File: src/rtl/pope_rom_access_arbiter_if.sv
// Request/response/ROM bus for the pope ROM access arbiter.
// master = requesters + ROM side, slave = the arbiter.
interface pope_rom_access_arbiter_if #(
  parameter int unsigned NUM_REQ = 4,
  parameter int unsigned ADDR_W  = 6,
  parameter int unsigned DATA_W  = 48
);
  localparam int unsigned ID_W = (NUM_REQ > 1) ? $clog2(NUM_REQ) : 1;

  logic [NUM_REQ-1:0]        req_valid;
  logic [NUM_REQ*ADDR_W-1:0] req_addr;
  logic [NUM_REQ-1:0]        req_ready;
  logic [ADDR_W-1:0]         rom_addr;
  logic [DATA_W-1:0]         rom_data;
  logic                      resp_valid;
  logic                      resp_ready;
  logic [ID_W-1:0]           resp_id;
  logic [DATA_W-1:0]         resp_data;

  modport master (
    output req_valid, req_addr, rom_data, resp_ready,
    input  req_ready, rom_addr, resp_valid, resp_id, resp_data
  );

  modport slave (
    input  req_valid, req_addr, rom_data, resp_ready,
    output req_ready, rom_addr, resp_valid, resp_id, resp_data
  );
endinterface

File: src/rtl/pope_rom_access_arbiter.sv
// Round-robin arbiter sharing one combinational pope ROM among NUM_REQ requesters.
// One lookup outstanding at a time: IDLE -> LOOKUP -> RESP -> IDLE.
module pope_rom_access_arbiter #(
  parameter int unsigned NUM_REQ    = 4,
  parameter int unsigned ADDR_W     = 6,
  parameter int unsigned DATA_W     = 48,
  parameter int unsigned LOOKUP_CYC = 1
) (
  input  logic                    clk,
  input  logic                    rst_n,
  pope_rom_access_arbiter_if.slave bus,
  output logic                    busy
);
  localparam int unsigned ID_W  = (NUM_REQ > 1) ? $clog2(NUM_REQ) : 1;
  localparam int unsigned CNT_W = 4;

  typedef enum logic [1:0] {
    IDLE   = 2'd0,
    LOOKUP = 2'd1,
    RESP   = 2'd2
  } state_t;

  state_t             state_q, state_d;
  logic [ID_W-1:0]    rr_ptr_q, rr_ptr_d;
  logic [ID_W-1:0]    id_q, id_d;
  logic [ID_W-1:0]    resp_id_q, resp_id_d;
  logic [ID_W-1:0]    winner;
  logic               found;
  logic [CNT_W-1:0]   cnt_q, cnt_d;
  logic [ADDR_W-1:0]  rom_addr_q, rom_addr_d;
  logic               resp_valid_q, resp_valid_d;
  logic [DATA_W-1:0]  resp_data_q, resp_data_d;
  logic               busy_q;
  logic [NUM_REQ-1:0] req_ready_c;
  logic [ADDR_W-1:0]  addr_arr [NUM_REQ];

  for (genvar g = 0; g < NUM_REQ; g++) begin : g_addr
    assign addr_arr[g] = bus.req_addr[g*ADDR_W +: ADDR_W];
  end

  // Round-robin search: first valid requester at or above rr_ptr, wrapping.
  always_comb begin
    logic [31:0] idx;
    winner = rr_ptr_q;
    found  = 1'b0;
    idx    = '0;
    for (int unsigned i = 0; i < NUM_REQ; i++) begin
      idx = 32'(rr_ptr_q) + i;
      if (idx >= NUM_REQ) idx = idx - NUM_REQ;
      if (!found && bus.req_valid[ID_W'(idx)]) begin
        found  = 1'b1;
        winner = ID_W'(idx);
      end
    end
  end

  always_ff @(posedge clk or negedge rst_n) begin
    if (!rst_n) begin
      state_q      <= IDLE;
      rr_ptr_q     <= '0;
      id_q         <= '0;
      cnt_q        <= '0;
      rom_addr_q   <= '0;
      resp_valid_q <= 1'b0;
      resp_id_q    <= '0;
      resp_data_q  <= '0;
      busy_q       <= 1'b0;
    end else begin
      state_q      <= state_d;
      rr_ptr_q     <= rr_ptr_d;
      id_q         <= id_d;
      cnt_q        <= cnt_d;
      rom_addr_q   <= rom_addr_d;
      resp_valid_q <= resp_valid_d;
      resp_id_q    <= resp_id_d;
      resp_data_q  <= resp_data_d;
      busy_q       <= (state_d != IDLE);
    end
  end

  always_comb begin
    state_d      = state_q;
    rr_ptr_d     = rr_ptr_q;
    id_d         = id_q;
    cnt_d        = cnt_q;
    rom_addr_d   = rom_addr_q;
    resp_valid_d = resp_valid_q;
    resp_id_d    = resp_id_q;
    resp_data_d  = resp_data_q;
    req_ready_c  = '0;

    unique case (state_q)
      IDLE: begin
        if (found) begin
          req_ready_c[winner] = 1'b1;
          rom_addr_d = addr_arr[winner];
          id_d       = winner;
          rr_ptr_d   = (32'(winner) + 32'd1 >= NUM_REQ) ? '0 : winner + ID_W'(1);
          cnt_d      = CNT_W'(LOOKUP_CYC - 1);
          state_d    = LOOKUP;
        end
      end
      LOOKUP: begin
        if (cnt_q == '0) begin
          resp_data_d  = bus.rom_data;
          resp_id_d    = id_q;
          resp_valid_d = 1'b1;
          state_d      = RESP;
        end else begin
          cnt_d = cnt_q - CNT_W'(1);
        end
      end
      RESP: begin
        // Handshake cycle never accepts; the next grant waits for IDLE.
        if (bus.resp_ready) begin
          resp_valid_d = 1'b0;
          state_d      = IDLE;
        end
      end
      default: state_d = IDLE;
    endcase
  end

  assign bus.req_ready  = req_ready_c;
  assign bus.rom_addr   = rom_addr_q;
  assign bus.resp_valid = resp_valid_q;
  assign bus.resp_id    = resp_id_q;
  assign bus.resp_data  = resp_data_q;
  assign busy           = busy_q;
endmodule

File: src/flat_wrapper.sv
// flat-port wrapper written by rule: the top's interface ports become plain ports
module pope_rom_access_arbiter_flat 
#(
  parameter int unsigned NUM_REQ    = 4,
  parameter int unsigned ADDR_W     = 6,
  parameter int unsigned DATA_W     = 48,
  parameter int unsigned LOOKUP_CYC = 1
)
  (clk, rst_n, busy, bus_req_valid, bus_req_addr, bus_rom_data, bus_resp_ready, bus_req_ready, bus_rom_addr, bus_resp_valid, bus_resp_id, bus_resp_data);
  pope_rom_access_arbiter_if #(.NUM_REQ(NUM_REQ), .ADDR_W(ADDR_W), .DATA_W(DATA_W)) bus_i ();
  input  logic clk;
  input  logic rst_n;
  output logic busy;
  input wire logic [$bits(bus_i.req_valid)-1:0] bus_req_valid;
  input wire logic [$bits(bus_i.req_addr)-1:0] bus_req_addr;
  input wire logic [$bits(bus_i.rom_data)-1:0] bus_rom_data;
  input wire logic [$bits(bus_i.resp_ready)-1:0] bus_resp_ready;
  output wire logic [$bits(bus_i.req_ready)-1:0] bus_req_ready;
  output wire logic [$bits(bus_i.rom_addr)-1:0] bus_rom_addr;
  output wire logic [$bits(bus_i.resp_valid)-1:0] bus_resp_valid;
  output wire logic [$bits(bus_i.resp_id)-1:0] bus_resp_id;
  output wire logic [$bits(bus_i.resp_data)-1:0] bus_resp_data;
  assign bus_i.req_valid = bus_req_valid;
  assign bus_i.req_addr = bus_req_addr;
  assign bus_i.rom_data = bus_rom_data;
  assign bus_i.resp_ready = bus_resp_ready;
  assign bus_req_ready = bus_i.req_ready;
  assign bus_rom_addr = bus_i.rom_addr;
  assign bus_resp_valid = bus_i.resp_valid;
  assign bus_resp_id = bus_i.resp_id;
  assign bus_resp_data = bus_i.resp_data;
  pope_rom_access_arbiter #(.NUM_REQ(NUM_REQ), .ADDR_W(ADDR_W), .DATA_W(DATA_W), .LOOKUP_CYC(LOOKUP_CYC)) u_core (.clk(clk), .rst_n(rst_n), .bus(bus_i), .busy(busy));
endmodule
File: config.mk
export PLATFORM = asap7
export DESIGN_NAME = pope_rom_access_arbiter_flat
export DESIGN_NICKNAME = d
export VERILOG_FILES = /design/src/rtl/pope_rom_access_arbiter_if.sv /design/src/rtl/pope_rom_access_arbiter.sv /design/src/flat_wrapper.sv
export SDC_FILE = /design/constraint.sdc
export NUM_CORES = 1
export LEC_CHECK = 0
export ABC_AREA = 1
export CORE_ASPECT_RATIO = 0.6
export CORE_MARGIN = 1
export CORE_UTILIZATION = 30
export CORNER = WC
export DETAILED_ROUTE_END_ITERATION = 8
export DONT_BUFFER_PORTS = 1
export PLACE_DENSITY_LB_ADDON = 0.15
export SYNTH_ARGS = -nofsm -noshare
export SYNTH_HDL_FRONTEND = slang
export SYNTH_SLANG_ARGS = --single-unit
File: constraint.sdc
# times in ps, capacitances in fF
create_clock -name clk -period 545 [get_ports clk]
set_input_delay 0 -clock clk [delete_from_list [all_inputs] [get_ports clk]]
set_output_delay 0 -clock clk [all_outputs]
set_load 1 [all_outputs]
=== After elaboration in Yosys (flattened, before gate mapping) ===
Cells that the tools add are included.

* Bits in latches: 0
* Memories: 0
* ROM bits: 0
* RAM bits: 0
* Bits of input ports: 79
* Flip-flop bits (word level): 68
* Output and inout port bits: 62

* Muxes and demuxes: 38
* Bitwise gates (word level): 1
* Equal/unequal tests: 6
* Shift operators: 0
* Reductions and logical operators: 16
* Add/subtract/negate cells: 10
* Multipliers: 0
* Order comparisons: 12
* Div/mod/pow operators: 0

{| class="wikitable"
|+ Operator list
! cell !! number
|-
| $ge 32x3->1 const B || 1
|-
| $mux 2 || 12
|-
| $mux 4 || 4
|-
| $lt 2x3->1 const B || 5
|-
| $bmux 6 s2 || 1
|-
| $ge 3x3->1 const B || 4
|-
| $mux 6 || 2
|-
| $mux 1 || 11
|-
| $bmux 1 s2 || 4
|-
| $pmux 4 s2 || 1
|-
| $sub 2x1->2 const B || 4
|-
| $add 2x1->3 const B || 2
|-
| $add 2x2->3 const B || 2
|-
| $pmux 2 s3 || 1
|-
| $reduce_and 3->1 || 2
|-
| $reduce_bool 2->1 || 3
|-
| $logic_and 1x1->1 || 4
|-
| $logic_not 4->1 || 1
|-
| $ne 2x1->1 const B || 2
|-
| $ne 2x2->1 const B || 2
|-
| $reduce_and 2->1 || 2
|-
| $sub 4x1->4 const B || 1
|-
| $ge 2x3->1 const B || 1
|-
| $logic_not 1->1 || 3
|-
| 8 further kinds || 8
|}

=== Depth between registers and ports, before layout ===
Gate-level depths: netlist of run 1.

* Depth in word-level cells: 20
* Depth in mapped cells: 13
* Depth with buffers taken out: 13

=== Worst setup path after synthesis of run 1 ===
OpenSTA, ideal clock, no wires.

* Path type: register to register
* From: reg u_core.rr_ptr_q[0]
* To: reg u_core.rr_ptr_q[1]
* Arrival time: 528.6 ps
* Cell stages (with the launch flop): 14
* Required time: 507.2 ps
* Slack: -21.4 ps
* Cells stage by stage: DFFASRHQNx1 -> INVx2 -> NAND2x1 -> AOI21x1 -> INVx1 -> NAND2x1 -> NOR2x2 -> NAND2x2 -> NOR2x1 -> INVx2 -> NAND2x1 -> AOI21x1 -> NAND3x1 -> NAND2x1

* Longest elaborated chain between the ends: 17
* Elaborated cells between the ends (all ways): 42

{| class="wikitable"
|+ RTL lines
! what !! line !! text
|-
| start: declaration || pope_rom_access_arbiter.sv:24 || <nowiki>logic [ID_W-1:0] rr_ptr_q, rr_ptr_d;</nowiki>
|-
| start signal: assignment || pope_rom_access_arbiter.sv:70 || <nowiki>rr_ptr_q <= rr_ptr_d;</nowiki>
|-
| branches (longest 17 deep; another with $add 2x1->3) || - ||
|}

Several ways; the timed one is not identified. The select of a mux whose other input is x is not followed.
A chain may end at the register's enable or synchronous reset.

=== Final worst setup path of run 1 ===
* From: reg u_core.rr_ptr_q[0]
* To: out bus_req_ready[1]

* Longest elaborated chain between the ends: 20
* Elaborated cells between the ends (all ways): 44

{| class="wikitable"
|+ RTL lines
! what !! line !! text
|-
| branches (longest 18 deep; another with $add 2x1->3) || - ||
|-
| $mux 4 * || pope_rom_access_arbiter.sv:94 || <nowiki>if (found) begin</nowiki>
|-
| $mux 4 * || pope_rom_access_arbiter.sv:92 || <nowiki>unique case (state_q)</nowiki>
|-
| end: declaration || flat_wrapper.sv:18 || <nowiki>output wire logic [$bits(bus_i.req_ready)-1:0] bus_req_ready;</nowiki>
|}

Every way passes the cells marked *. The select of a mux whose other input is x is not followed.

==> summary.txt, run 1 <==
Worst setup path
  – Worst path arrival time: 578 ps
  – Crit. Startpoint: u_core.rr_ptr_q[0]$_DFFE_PN0P_
  – Largest delay contributor family on the critical path: buffers and inverters
  – Worst path buffer plus inverter count: 4
  – CP Cell Sequence: BUFx6f > XOR2x2 > OAI21x1 > NAND2x2 > BUFx2 > NAND3x1 > AOI22x1 > NOR2x2 > BUFx3 > NAND3x2 > INVx2
  – Path type of the worst setup path: reg -> out
  – Worst setup SP type: flip-flop
  – Cells on worst reg2reg path: 14
  – CP max FO: 8
  – Instance count on the critical path: 11
  – Max incr delay on CP: 105 ps
  – Crit. End Element: output pin
  – Standard cell with the maximum stage delay on the critical path: DFFASRHQNx1_ASAP7_75t_R
  – Origin of the critical flop-to-flop path: u_core.rr_ptr_q[0]$_DFFE_PN0P_
  – Critical path required time: 545 ps

Clocking
  – Insertion delay to the later sink of the worst-skew pair: 92 ps
  – Clock tree from TritonCTS: built
  – Maximum clock path buffer count: 2
  – Root cell of the clock tree: BUFx4_ASAP7_75t_R
  – Sink Count: 68
  – Num CTS Buffers: 9
  – CTS HTree Levels: 3
  – Clock transition at the registers of the reported paths: 37 ps

Yosys
  – Most frequently used flop master after synthesis: DFFASRHQNx1_ASAP7_75t_R
  – Share of the yosys chip area belonging to registers: 46.7%
  – Cell type with the largest total area after synthesis: DFFASRHQNx1_ASAP7_75t_R
  – Top-area cell type share of the netlist area: 46.7%
  – Asr flop ratio synth: 100%
  – Count of cell types in the netlist: 24
  – Synthesized area per cell: 0.133 µm²
  – Synthesized flop and latch total: 68
  – Largest cells by area after synthesis: DFFASRHQNx1_ASAP7_75t_R (47%), NOR2x1_ASAP7_75t_R (10%), AO21x1_ASAP7_75t_R (9.0%), INVx1_ASAP7_75t_R (6.5%), OAI21x1_ASAP7_75t_R (5.3%)
  – Mapped Cells: 414
  – Syn. warnings: 1
  – Synthesized cell area: 55.1 µm²

Finish
  – Leading cell type in the layout, fill and taps excluded: BUFx2_ASAP7_75t_R
  – Nets: 859
  – Syn-to-layout area delta: 52.9%
  – Top library cells by usage in the layout, fill and taps aside: BUFx2_ASAP7_75t_R (286), INVx1_ASAP7_75t_R (79), DFFASRHQNx1_ASAP7_75t_R (68), TIEHIx1_ASAP7_75t_R (68), NOR2x1_ASAP7_75t_R (63)
  – Share of layout cells above drive strength 1: 46.1%
  – ANT cells: 0

Global routing
  – Vias in the first global route: 4208
  – First-pass GRT wire length: 2070 µm
  – GRT Total Usage: 6.65%
  – Largest net degree at the start of global routing: 69
  – Total overflow reported by the global router: 0

Timing
  – Slew Limit Headroom: 43.2%
  – Minimum hold slack: -29.5 ps
  – # setup viols final: 4
  – Actual transition at the worst max-transition pin: 182 ps
  – Fin crit share: 106%
  – Worst setup skew after layout: 6.88 ps
  – Final critical delay including setup and external delays: 578 ps
  – Setup_tns: -96.7 ps
  – Unrepaired setup endpoints after global routing: yes
  – Fin worst setup slack: -32.9 ps
  – Final-report max-slew violation count: 0
  – Achievable clock frequency: 1.73 GHz
  – Final Hold Viols: 4

Place
  – Port Buf Inserts: 0
  – Weighted congestion reported at the end of routability-driven placement: 0.558
  – DP HPWL: 947 µm

Drt
  – Routed M3 length: 620 µm
  – Starting DRC count in detailed routing: 89
  – Final Routed Wirelength: 1420 µm
  – Routed len/inst: 1.64 µm
  – Via density per instance: 5.63
  – Number of iterations in the first detailed-routing pass: 3
  – M4 WL post-DR: 131 µm
  – Final antenna-violating net count: 0
  – Via count: 4851
  – Total routed wire length on the M2 layer: 582 µm
  – Number of DRC violations after detailed routing: 0

Die
  – Die extent in x: 19.5 µm
  – Total number of placement rows: 38
  – Core area: 179 µm²
  – Area of the die: 244 µm²
  – Die height: 12.5 µm
  – Io pins: 141
  – Initial Utilization: 30.8%

Power and ir drop
  – Overall power consumption: 968 µW
  – Reported leakage power: 0.806 µW
  – Total power divided by cell area: 11500 nW/µm²
  – Worst ir drop on vdd: 0.00263 V

Worst hold path
  – Worst hold path depth: 5
  – Worst hold start: bus_req_addr[11]
  – Hold crit path type: in -> reg

Run status
  – Run status: finished with violations
  – Failing checks: hold timing, setup timing

Run
  – Total of max-cap violations: 0
==> synth_stat cells (2+ instances only) <==
cell type                instances
AND2x2_ASAP7_75t_R              20
AND3x1_ASAP7_75t_R              10
AO21x1_ASAP7_75t_R              57
AOI21x1_ASAP7_75t_R             18
AOI22x1_ASAP7_75t_R              2
BUFx2_ASAP7_75t_R               13
BUFx3_ASAP7_75t_R                2
DFFASRHQNx1_ASAP7_75t_R         68
INVx1_ASAP7_75t_R               82
INVx2_ASAP7_75t_R                3
NAND2x1_ASAP7_75t_R             25
NAND2x2_ASAP7_75t_R              2
NAND3x1_ASAP7_75t_R             10
NOR2x1_ASAP7_75t_R              64
NOR2x2_ASAP7_75t_R               3
OAI21x1_ASAP7_75t_R             25
OR3x1_ASAP7_75t_R                3
==> cells by family after synthesis <==
| family | count (synthesis) | synth area share (%) |
|---|---|---|
| buffers and inverters | 101 | 9.33 |
| other | 1 | 0.0793 |
| and+or+nand+nor | 139 | 24.4 |
| DFF | 68 | 46.7 |
| xor gates and xnor gates | 2 | 0.582 |
| AOI/OAI and AO/OA | 103 | 18.9 |
==> worst paths after layout <==
check                      slack, ps                                   end
setup reg to reg                   2    u_core.bus.rom_addr[1]$_DFFE_PN0P_
hold / removal                   -30    u_core.bus.rom_addr[5]$_DFFE_PN0P_
max in group asynchronous        458                 u_core.busy$_DFF_PN0_
min in group asynchronous         12  u_core.bus.resp_data[36]$_DFFE_PN0P_
hold reg to reg                   82           u_core.cnt_q[2]$_DFFE_PN0P_
setup / recovery                 -33                      bus_req_ready[1]
==> worst register-to-register path, stage delays in order, from the launching register on <==
cell                     delay [ps]
DFFASRHQNx1_ASAP7_75t_R         105
BUFx6f_ASAP7_75t_R               42
XOR2x2_ASAP7_75t_R               61
OAI21x1_ASAP7_75t_R              27
NAND2x2_ASAP7_75t_R              36
NOR2x2_ASAP7_75t_R               35
NAND2x2_ASAP7_75t_R              27
NOR2x1_ASAP7_75t_R               27
INVx2_ASAP7_75t_R                16
NAND2x1_ASAP7_75t_R              15
AOI21x1_ASAP7_75t_R              22
BUFx2_ASAP7_75t_R                34
BUFx6f_ASAP7_75t_R               29
AOI21x1_ASAP7_75t_R              19
AOI21x1_ASAP7_75t_R              19
==> layer usage <==
metal,global-route usage [%],share of wire (%),up-vias
M1,-,-,1935
M5,2.11,5.7,0
M4,2.95,9.3,90
M3,11.7,44,304
M2,16.0,41,2522
M7,0,0,-
M6,0,0,0
==> metrics by stage <==
stage / hold slack, ps / util [%] / instance area [µm²] / setup slack, ps / instances
5_1_grt: -31.4 / 47.1 / 84.3 / -62.9 / 861
3_5_place_dp: -26.7 / 34.4 / 61.6 / -22.4 / 568
3_3_place_gp: -26.6 / 34.4 / 61.6 / -9.52 / 568
2_1_floorplan: -28.2 / - / 58.2 / -15.3 / 481
6_report: -29.5 / 47.1 / 84.3 / -32.9 / 861
4_1_cts: -67.8 / 41.1 / 73.5 / -52.3 / 715
==> registers in the layout, indices dropped and copies added (netlist names) <==
signal / cells
u_core.bus.resp_data: 48
u_core.bus.rom_addr: 6
u_core.cnt_q: 4
u_core.bus.resp_id: 2
u_core.id_q: 2
u_core.rr_ptr_q: 2
u_core.state_q: 2
u_core.bus.resp_valid: 1
u_core.busy: 1
==> repair_timing <==
item / CTS / global route
cloned: 0 / 0
hold buffers: 120 / 144
pin swaps: 9 / 7
endpoints found under the hold margin: 125 / 52
setup endpoints to repair: 15 / 17
setup buffers: 12 / 4
==> area by class of cell <==
type                    count  area (µm²)
clock inverters             5       0.423
clock buffers              11        1.20
multi-input cells         244        24.7
tie cells                  68        2.97
inverters                  85        3.82
well taps                  76        2.22
fillers                   901        94.7
repair buffers            304        23.2
flip-flops and latches     68        25.8
==> power breakdown <==
group | switching (µW) | leakage, µW | internal, µW | total [µW]
Sequential | 41.2 | 0.160 | 201 | 242
Combinational | 340 | 0.619 | 307 | 648
Clock | 44.0 | 0.0268 | 34.3 | 78.4
Total | 425 | 0.806 | 542 | 968
Power figures use the tool's default switching activity.
==> run 2: changes to the inputs <==
--- a/config.mk
+++ b/config.mk
@@ -6,12 +6,12 @@
 export NUM_CORES = 1
 export LEC_CHECK = 0
 export ABC_AREA = 1
+export BUFFER_PORTS_ARGS = -buffer_cell BUFx2_ASAP7_75t_R
 export CORE_ASPECT_RATIO = 0.6
 export CORE_MARGIN = 1
 export CORE_UTILIZATION = 30
 export CORNER = WC
 export DETAILED_ROUTE_END_ITERATION = 8
-export DONT_BUFFER_PORTS = 1
 export PLACE_DENSITY_LB_ADDON = 0.15
 export SYNTH_ARGS = -nofsm -noshare
 export SYNTH_HDL_FRONTEND = slang
==> run 2 against run 1 <==
The flow finishes with violations (setup timing). Setup slack got worse by 15 ps. Sequential power is essentially flat. Cell area grew 7.8%. Non-clock buffer count grew 78. Routed wire length down 0.14%. Largest power group unchanged. Utilization up 3.7 points. Count of clock-buffer cells in the layout fell by 1. Combinational power up 13%. Worst hold slack improved by 31 ps.
==> summary.txt, run 2 (synthesized netlist as in run 1, its figures left out) <==
Power and ir drop
  – Combinational power share: 69.6%
  – Switching component of the power: 444 µW
  – Reported leakage power: 0.906 µW
  – Worst ir drop on vdd: 0.00330 V
  – Register share of total power: 23.1%
  – Internal cell power: 603 µW
  – Switching Fraction: 42.4%
  – Total power divided by cell area: 11500 nW/µm²
  – Power share of the clock group: 7.3%

Clocking
  – Sink Count: 68
  – Clock transition at the registers of the reported paths: 36 ps
  – CTS HTree Levels: 3
  – Insertion delay to the later sink of the worst-skew pair: 91 ps
  – Num CTS Buffers: 9
  – Root cell of the clock tree: BUFx4_ASAP7_75t_R
  – Maximum clock path buffer count: 2
  – Clock tree from TritonCTS: built

Finish
  – Share of layout cells above drive strength 1: 51.6%
  – Syn-to-layout area delta: 64.8%
  – Fin cells: 938
  – Top library cells by usage in the layout, fill and taps aside: BUFx2_ASAP7_75t_R (352), INVx1_ASAP7_75t_R (79), DFFASRHQNx1_ASAP7_75t_R (68), TIEHIx1_ASAP7_75t_R (68), NOR2x1_ASAP7_75t_R (60)
  – Nets: 937
  – ANT cells: 0
  – Leading cell type in the layout, fill and taps excluded: BUFx2_ASAP7_75t_R
  – Flip-flop count of the largest register after layout: 48

Die
  – Initial Utilization: 30.8%
  – Total number of placement rows: 38
  – Die extent in x: 19.5 µm
  – Core area: 179 µm²
  – Area of the die: 244 µm²
  – Io pins: 141
  – Die height: 12.5 µm

Timing
  – Achievable clock frequency: 1.69 GHz
  – Final-report max-slew violation count: 0
  – Unrepaired setup endpoints after global routing: yes
  – Fin crit share: 109%
  – Fin worst setup slack: -47.6 ps
  – Slew Limit Headroom: 45.1%
  – Final Hold Viols: 0
  – Worst setup skew after layout: 6.36 ps
  – Actual transition at the worst max-transition pin: 176 ps
  – Final critical delay including setup and external delays: 593 ps
  – # setup viols final: 9

Worst setup path
  – Origin of the critical flop-to-flop path: u_core.rr_ptr_q[0]$_DFFE_PN0P_
  – Crit. End Element: output pin
  – Worst path arrival time: 593 ps
  – R2R Setup Slk: -6 ps
  – Path type of the worst setup path: reg -> out
  – Crit. Startpoint: u_core.rr_ptr_q[0]$_DFFE_PN0P_
  – Cells on worst reg2reg path: 14
  – Critical path required time: 545 ps
  – Reg2Reg Capture Point: u_core.bus.rom_addr[3]$_DFFE_PN0P_
  – Worst setup SP type: flip-flop
  – CP max FO: 8
  – Crit path to: bus_req_ready[3]

Place
  – Port Buf Inserts: 140
  – Post-Place Cells: 707
  – DP HPWL: 996 µm
  – Weighted congestion reported at the end of routability-driven placement: 0.547
  – Dpl ws: -17.8 ps

Worst hold path
  – Hold crit path type: in -> reg

Drt
  – Via density per instance: 5.45
  – Number of DRC violations after detailed routing: 0
  – Final antenna-violating net count: 0
  – Via count: 5112
  – Routed M3 length: 641 µm
  – Starting DRC count in detailed routing: 66
  – M4 WL post-DR: 104 µm
  – Routed len/inst: 1.51 µm
  – Number of iterations in the first detailed-routing pass: 3
  – Final Routed Wirelength: 1410 µm
  – Total routed wire length on the M2 layer: 603 µm

Global routing
  – Total overflow reported by the global router: 0
  – Largest net degree at the start of global routing: 61
  – GRT Total Usage: 7.11%
  – First-pass GRT wire length: 2250 µm
  – Vias in the first global route: 4927

Run
  – Total of max-cap violations: 0

Run status
  – Run status: finished with violations
  – Failing checks: setup timing
[run 2: cell count changes in the layout (fill, tap and decap cells not counted), sizes merged]
cell / delta
BUF: +77
[run 2: repair_timing]
item	4_1_cts	5_1_grt
cloned	1	0
hold endpoints to repair	104	8
setup endpoints to repair	14	12
hold buffers	148	46
pin swaps	14	17
setup buffers	14	7
[run 2: worst min-delay path by stage]
stage | startpoint | end | slack, ps | depth (start not counted)
after floorplan | rst_n | u_core.bus.resp_data[0]$_DFFE_PN0P_ | -28 | 0
final | bus_req_addr[10] | u_core.bus.rom_addr[4]$_DFFE_PN0P_ | 1 | 6
after global placement | bus_rom_data[28] | u_core.bus.resp_data[28]$_DFFE_PN0P_ | 36 | 2
after global routing | bus_req_addr[10] | u_core.bus.rom_addr[4]$_DFFE_PN0P_ | -0.2 | 6
after CTS | bus_req_addr[1] | u_core.bus.rom_addr[1]$_DFFE_PN0P_ | -44 | 5
after detailed placement | bus_rom_data[3] | u_core.bus.resp_data[3]$_DFFE_PN0P_ | 36 | 2
[run 2: layout make-up]
cell class	count	area (µm²)
flip-flops and latches	68	25.8
clock inverters	5	0.437
inverters	85	3.82
repair buffers	382	29.1
clock buffers	10	1.12
fillers	1007	88.1
tie cells	68	2.97
multi-input cells	244	25.4
well taps	76	2.22
[run 2: worst max-delay path, cell delays in order (launching register included)]
cell                     delay, ps
DFFASRHQNx1_ASAP7_75t_R        104
BUFx6f_ASAP7_75t_R              42
XOR2x2_ASAP7_75t_R              58
OAI21x1_ASAP7_75t_R             25
NAND2x2_ASAP7_75t_R             34
NOR2x2_ASAP7_75t_R              34
NAND2x2_ASAP7_75t_R             24
NOR2x1_ASAP7_75t_R              23
BUFx3_ASAP7_75t_R               33
AOI21x1_ASAP7_75t_R             22
OAI21x1_ASAP7_75t_R             22
BUFx6f_ASAP7_75t_R              30
AND3x1_ASAP7_75t_R              23
BUFx3_ASAP7_75t_R               27
[run 2: stage by stage]
step	area (µm²)	hold slack (ps)	TNS [ps]	total power (µW)	utilization, %
after floorplan	58.2	-28.2	-94.9	673	-
after global placement	71.7	36.3	-43.8	824	40.1
after detailed placement	71.7	36.5	-143	829	40.1
after CTS	86.2	-44.0	-225	1020	48.2
after global routing	90.8	-0.238	-397	1100	50.8
final	90.8	1.30	-186	1050	50.8
[run 2: power groups by stage]
| stage | sequential [µW] | clock (µW) | combinational, µW |
|---|---|---|---|
| final | 242 | 76.9 | 730 |
| after global routing | 246 | 82.9 | 771 |
| after CTS | 242 | 79.9 | 703 |
| after detailed placement | 244 | 0 | 585 |
| after global placement | 244 | 0 | 581 |
| after floorplan | 239 | 0 | 433 |
[run 2: per-layer routing]
| metal | GRT usage [%] | part of all wire (%) | up-vias |
|---|---|---|---|
| M1 | - | - | 2086 |
| M2 | 17.0 | 43 | 2686 |
| M3 | 13.4 | 45 | 253 |
| M4 | 2.60 | 7.4 | 87 |
| M5 | 1.71 | 4.5 | 0 |
| M6 | 0 | 0 | 0 |
| M7 | 0 | 0 | - |
==> run 3: changes to the inputs <==
==> constraint.sdc (replaced) <==
# times in ps, capacitances in fF
create_clock -name clk -period 530 [get_ports clk]
set_input_delay 0 -clock clk [delete_from_list [all_inputs] [get_ports clk]]
set_output_delay 0 -clock clk [all_outputs]
set_load 1 [all_outputs]
==> run 3 against run 2 <==
The flow still finishes with violations (setup timing). Via count up 0.29%. Die area unchanged. Sequential power up 3%. Global-route usage up 0.076 points. Cell count up 0.53%. Critical path depth down 1. Routed wire length up 2.1%. Total power up 4.0%. Largest power group unchanged.
==> summary.txt, run 3 (synthesized netlist as in run 1, its figures left out) <==
Drt
  – Starting DRC count in detailed routing: 99
  – Total routed wire length on the M2 layer: 588 µm
  – Via density per instance: 5.44
  – Routed len/inst: 1.53 µm
  – Number of iterations in the first detailed-routing pass: 4
  – Routed M3 length: 654 µm
  – Final Routed Wirelength: 1440 µm
  – Final antenna-violating net count: 0
  – Via count: 5127
  – M4 WL post-DR: 120 µm
  – Number of DRC violations after detailed routing: 0

Clocking
  – Maximum clock path buffer count: 2
  – Num CTS Buffers: 9
  – CTS HTree Levels: 3
  – Insertion delay to the later sink of the worst-skew pair: 92 ps
  – Clock tree from TritonCTS: built
  – Sink Count: 68
  – Root cell of the clock tree: BUFx4_ASAP7_75t_R
  – Clock transition at the registers of the reported paths: 36 ps

Timing
  – Unrepaired setup endpoints after global routing: yes
  – Fin worst setup slack: -68.0 ps
  – # setup viols final: 19
  – Final Hold Viols: 0
  – Fin crit share: 113%
  – Achievable clock frequency: 1.67 GHz
  – Slew Limit Headroom: 35.7%
  – Actual transition at the worst max-transition pin: 206 ps
  – Setup_tns: -463 ps
  – Final critical delay including setup and external delays: 598 ps
  – Worst setup skew after layout: 5.94 ps
  – Final-report max-slew violation count: 0

Place
  – Post-Place Cells: 714
  – Cell Area, Placed: 72.6 µm²
  – Port Buf Inserts: 140
  – Dpl ws: -24.9 ps
  – DP HPWL: 997 µm
  – Weighted congestion reported at the end of routability-driven placement: 0.551

Finish
  – Share of layout cells above drive strength 1: 51.8%
  – Leading cell type in the layout, fill and taps excluded: BUFx2_ASAP7_75t_R
  – Cell area after layout: 90.9 µm²
  – Flip-flop count of the largest register after layout: 48
  – Nets: 942
  – Syn-to-layout area delta: 64.9%
  – Top library cells by usage in the layout, fill and taps aside: BUFx2_ASAP7_75t_R (351), INVx1_ASAP7_75t_R (76), DFFASRHQNx1_ASAP7_75t_R (68), TIEHIx1_ASAP7_75t_R (68), NOR2x1_ASAP7_75t_R (62)
  – Fin cells: 943
  – ANT cells: 0

Power and ir drop
  – Worst ir drop on vdd: 0.00356 V
  – Reported leakage power: 0.916 µW
  – Total power divided by cell area: 12000 nW/µm²
  – Overall power consumption: 1090 µW

Worst setup path
  – CP max FO: 7
  – Worst setup SP type: flip-flop
  – CP Cell Sequence: BUFx6f > XOR2x2 > OAI21x1 > NAND2x2 > NOR2x2 > NAND3x2 > BUFx3 > NOR2x2 > NOR2x2 > BUFx6f > AND3x1 > BUFx3
  – Crit. End Element: output pin
  – Standard cell with the maximum stage delay on the critical path: DFFASRHQNx1_ASAP7_75t_R
  – Dominant cell type by count on the critical path: NOR2x2_ASAP7_75t_R
  – Path type of the worst setup path: reg -> out
  – Max incr delay on CP: 103 ps
  – Critical path required time: 530 ps
  – Cells on worst reg2reg path: 12
  – Worst path arrival time: 598 ps

Global routing
  – Largest net degree at the start of global routing: 69
  – First-pass GRT wire length: 2240 µm
  – GRT Total Usage: 7.19%
  – Total overflow reported by the global router: 0
  – Vias in the first global route: 4896

Die
  – Die height: 12.5 µm
  – Die extent in x: 19.5 µm
  – Area of the die: 244 µm²
  – Io pins: 141
  – Total number of placement rows: 38
  – Initial Utilization: 30.8%
  – Core area: 179 µm²

Run status
  – Run status: finished with violations
  – Failing checks: setup timing

Run
  – Total of max-cap violations: 0

Worst hold path
  – Hold crit path type: in -> async
-- run 3: power breakdown --
part           internal [µW]  switching [µW]
clock network           28.3            45.0
logic                    395             372
registers                206            42.4
-- run 3: metal layers --
metal  GRT usage (%)  up-vias  share of wire (%)
M1                 -     2099                  -
M2              16.6     2681                 41
M3              13.4      259                 45
M4              3.03       88                8.3
M5              2.25        0                5.4
M6                 0        0                  0
M7                 0        -                  0
-- run 3: repair_timing --
action                                  CTS  global route
setup buffers                            14             4
endpoints found under the setup margin   18            17
hold buffers                            150            48
endpoints found under the hold margin   104             8
pin swaps                                13             7
-- run 3: metrics by stage --
stage          hold WS [ps]  util (%)
4_1_cts               -45.5      48.7
3_3_place_gp           36.4      40.6
6_report               8.20      50.8
5_1_grt                1.98      50.8
3_5_place_dp           36.5      40.6
2_1_floorplan         -28.2         -
-- run 3: area by class of cell --
class / count / area (µm²)
clock buffer: 9 / 0.919
fill: 1009 / 88.0
sequential: 68 / 25.8
inverter: 85 / 3.86
timing repair buffer: 387 / 29.8
clock inverter: 6 / 0.496
multi-input combinational: 244 / 24.8
tap: 76 / 2.22
tie: 68 / 2.97
-- run 3: critical path: cells and delay by family (launching register included) --
family | cells | cell delay [ps]
buffers and inverters | 4 | 136
AO/OA/AOI/OAI | 1 | 27
flip-flops | 1 | 103
AND/OR/NAND/NOR | 6 | 179
XOR/XNOR | 1 | 59
-- run 3: final timing paths --
path	startpoint	endpoint	slack [ps]
worst max-delay path	u_core.rr_ptr_q[0]$_DFFE_PN0P_	bus_req_ready[3]	-68
worst min-delay path	rst_n	u_core.bus.resp_data[36]$_DFFE_PN0P_	8
worst max register to register	u_core.rr_ptr_q[0]$_DFFE_PN0P_	u_core.cnt_q[1]$_DFFE_PN0P_	-24
worst min register to register	u_core.cnt_q[2]$_DFFE_PN0P_	u_core.cnt_q[2]$_DFFE_PN0P_	82
max in group asynchronous	rst_n	u_core.rr_ptr_q[0]$_DFFE_PN0P_	468
min in group clk	bus_rom_data[28]	u_core.bus.resp_data[28]$_DFFE_PN0P_	10
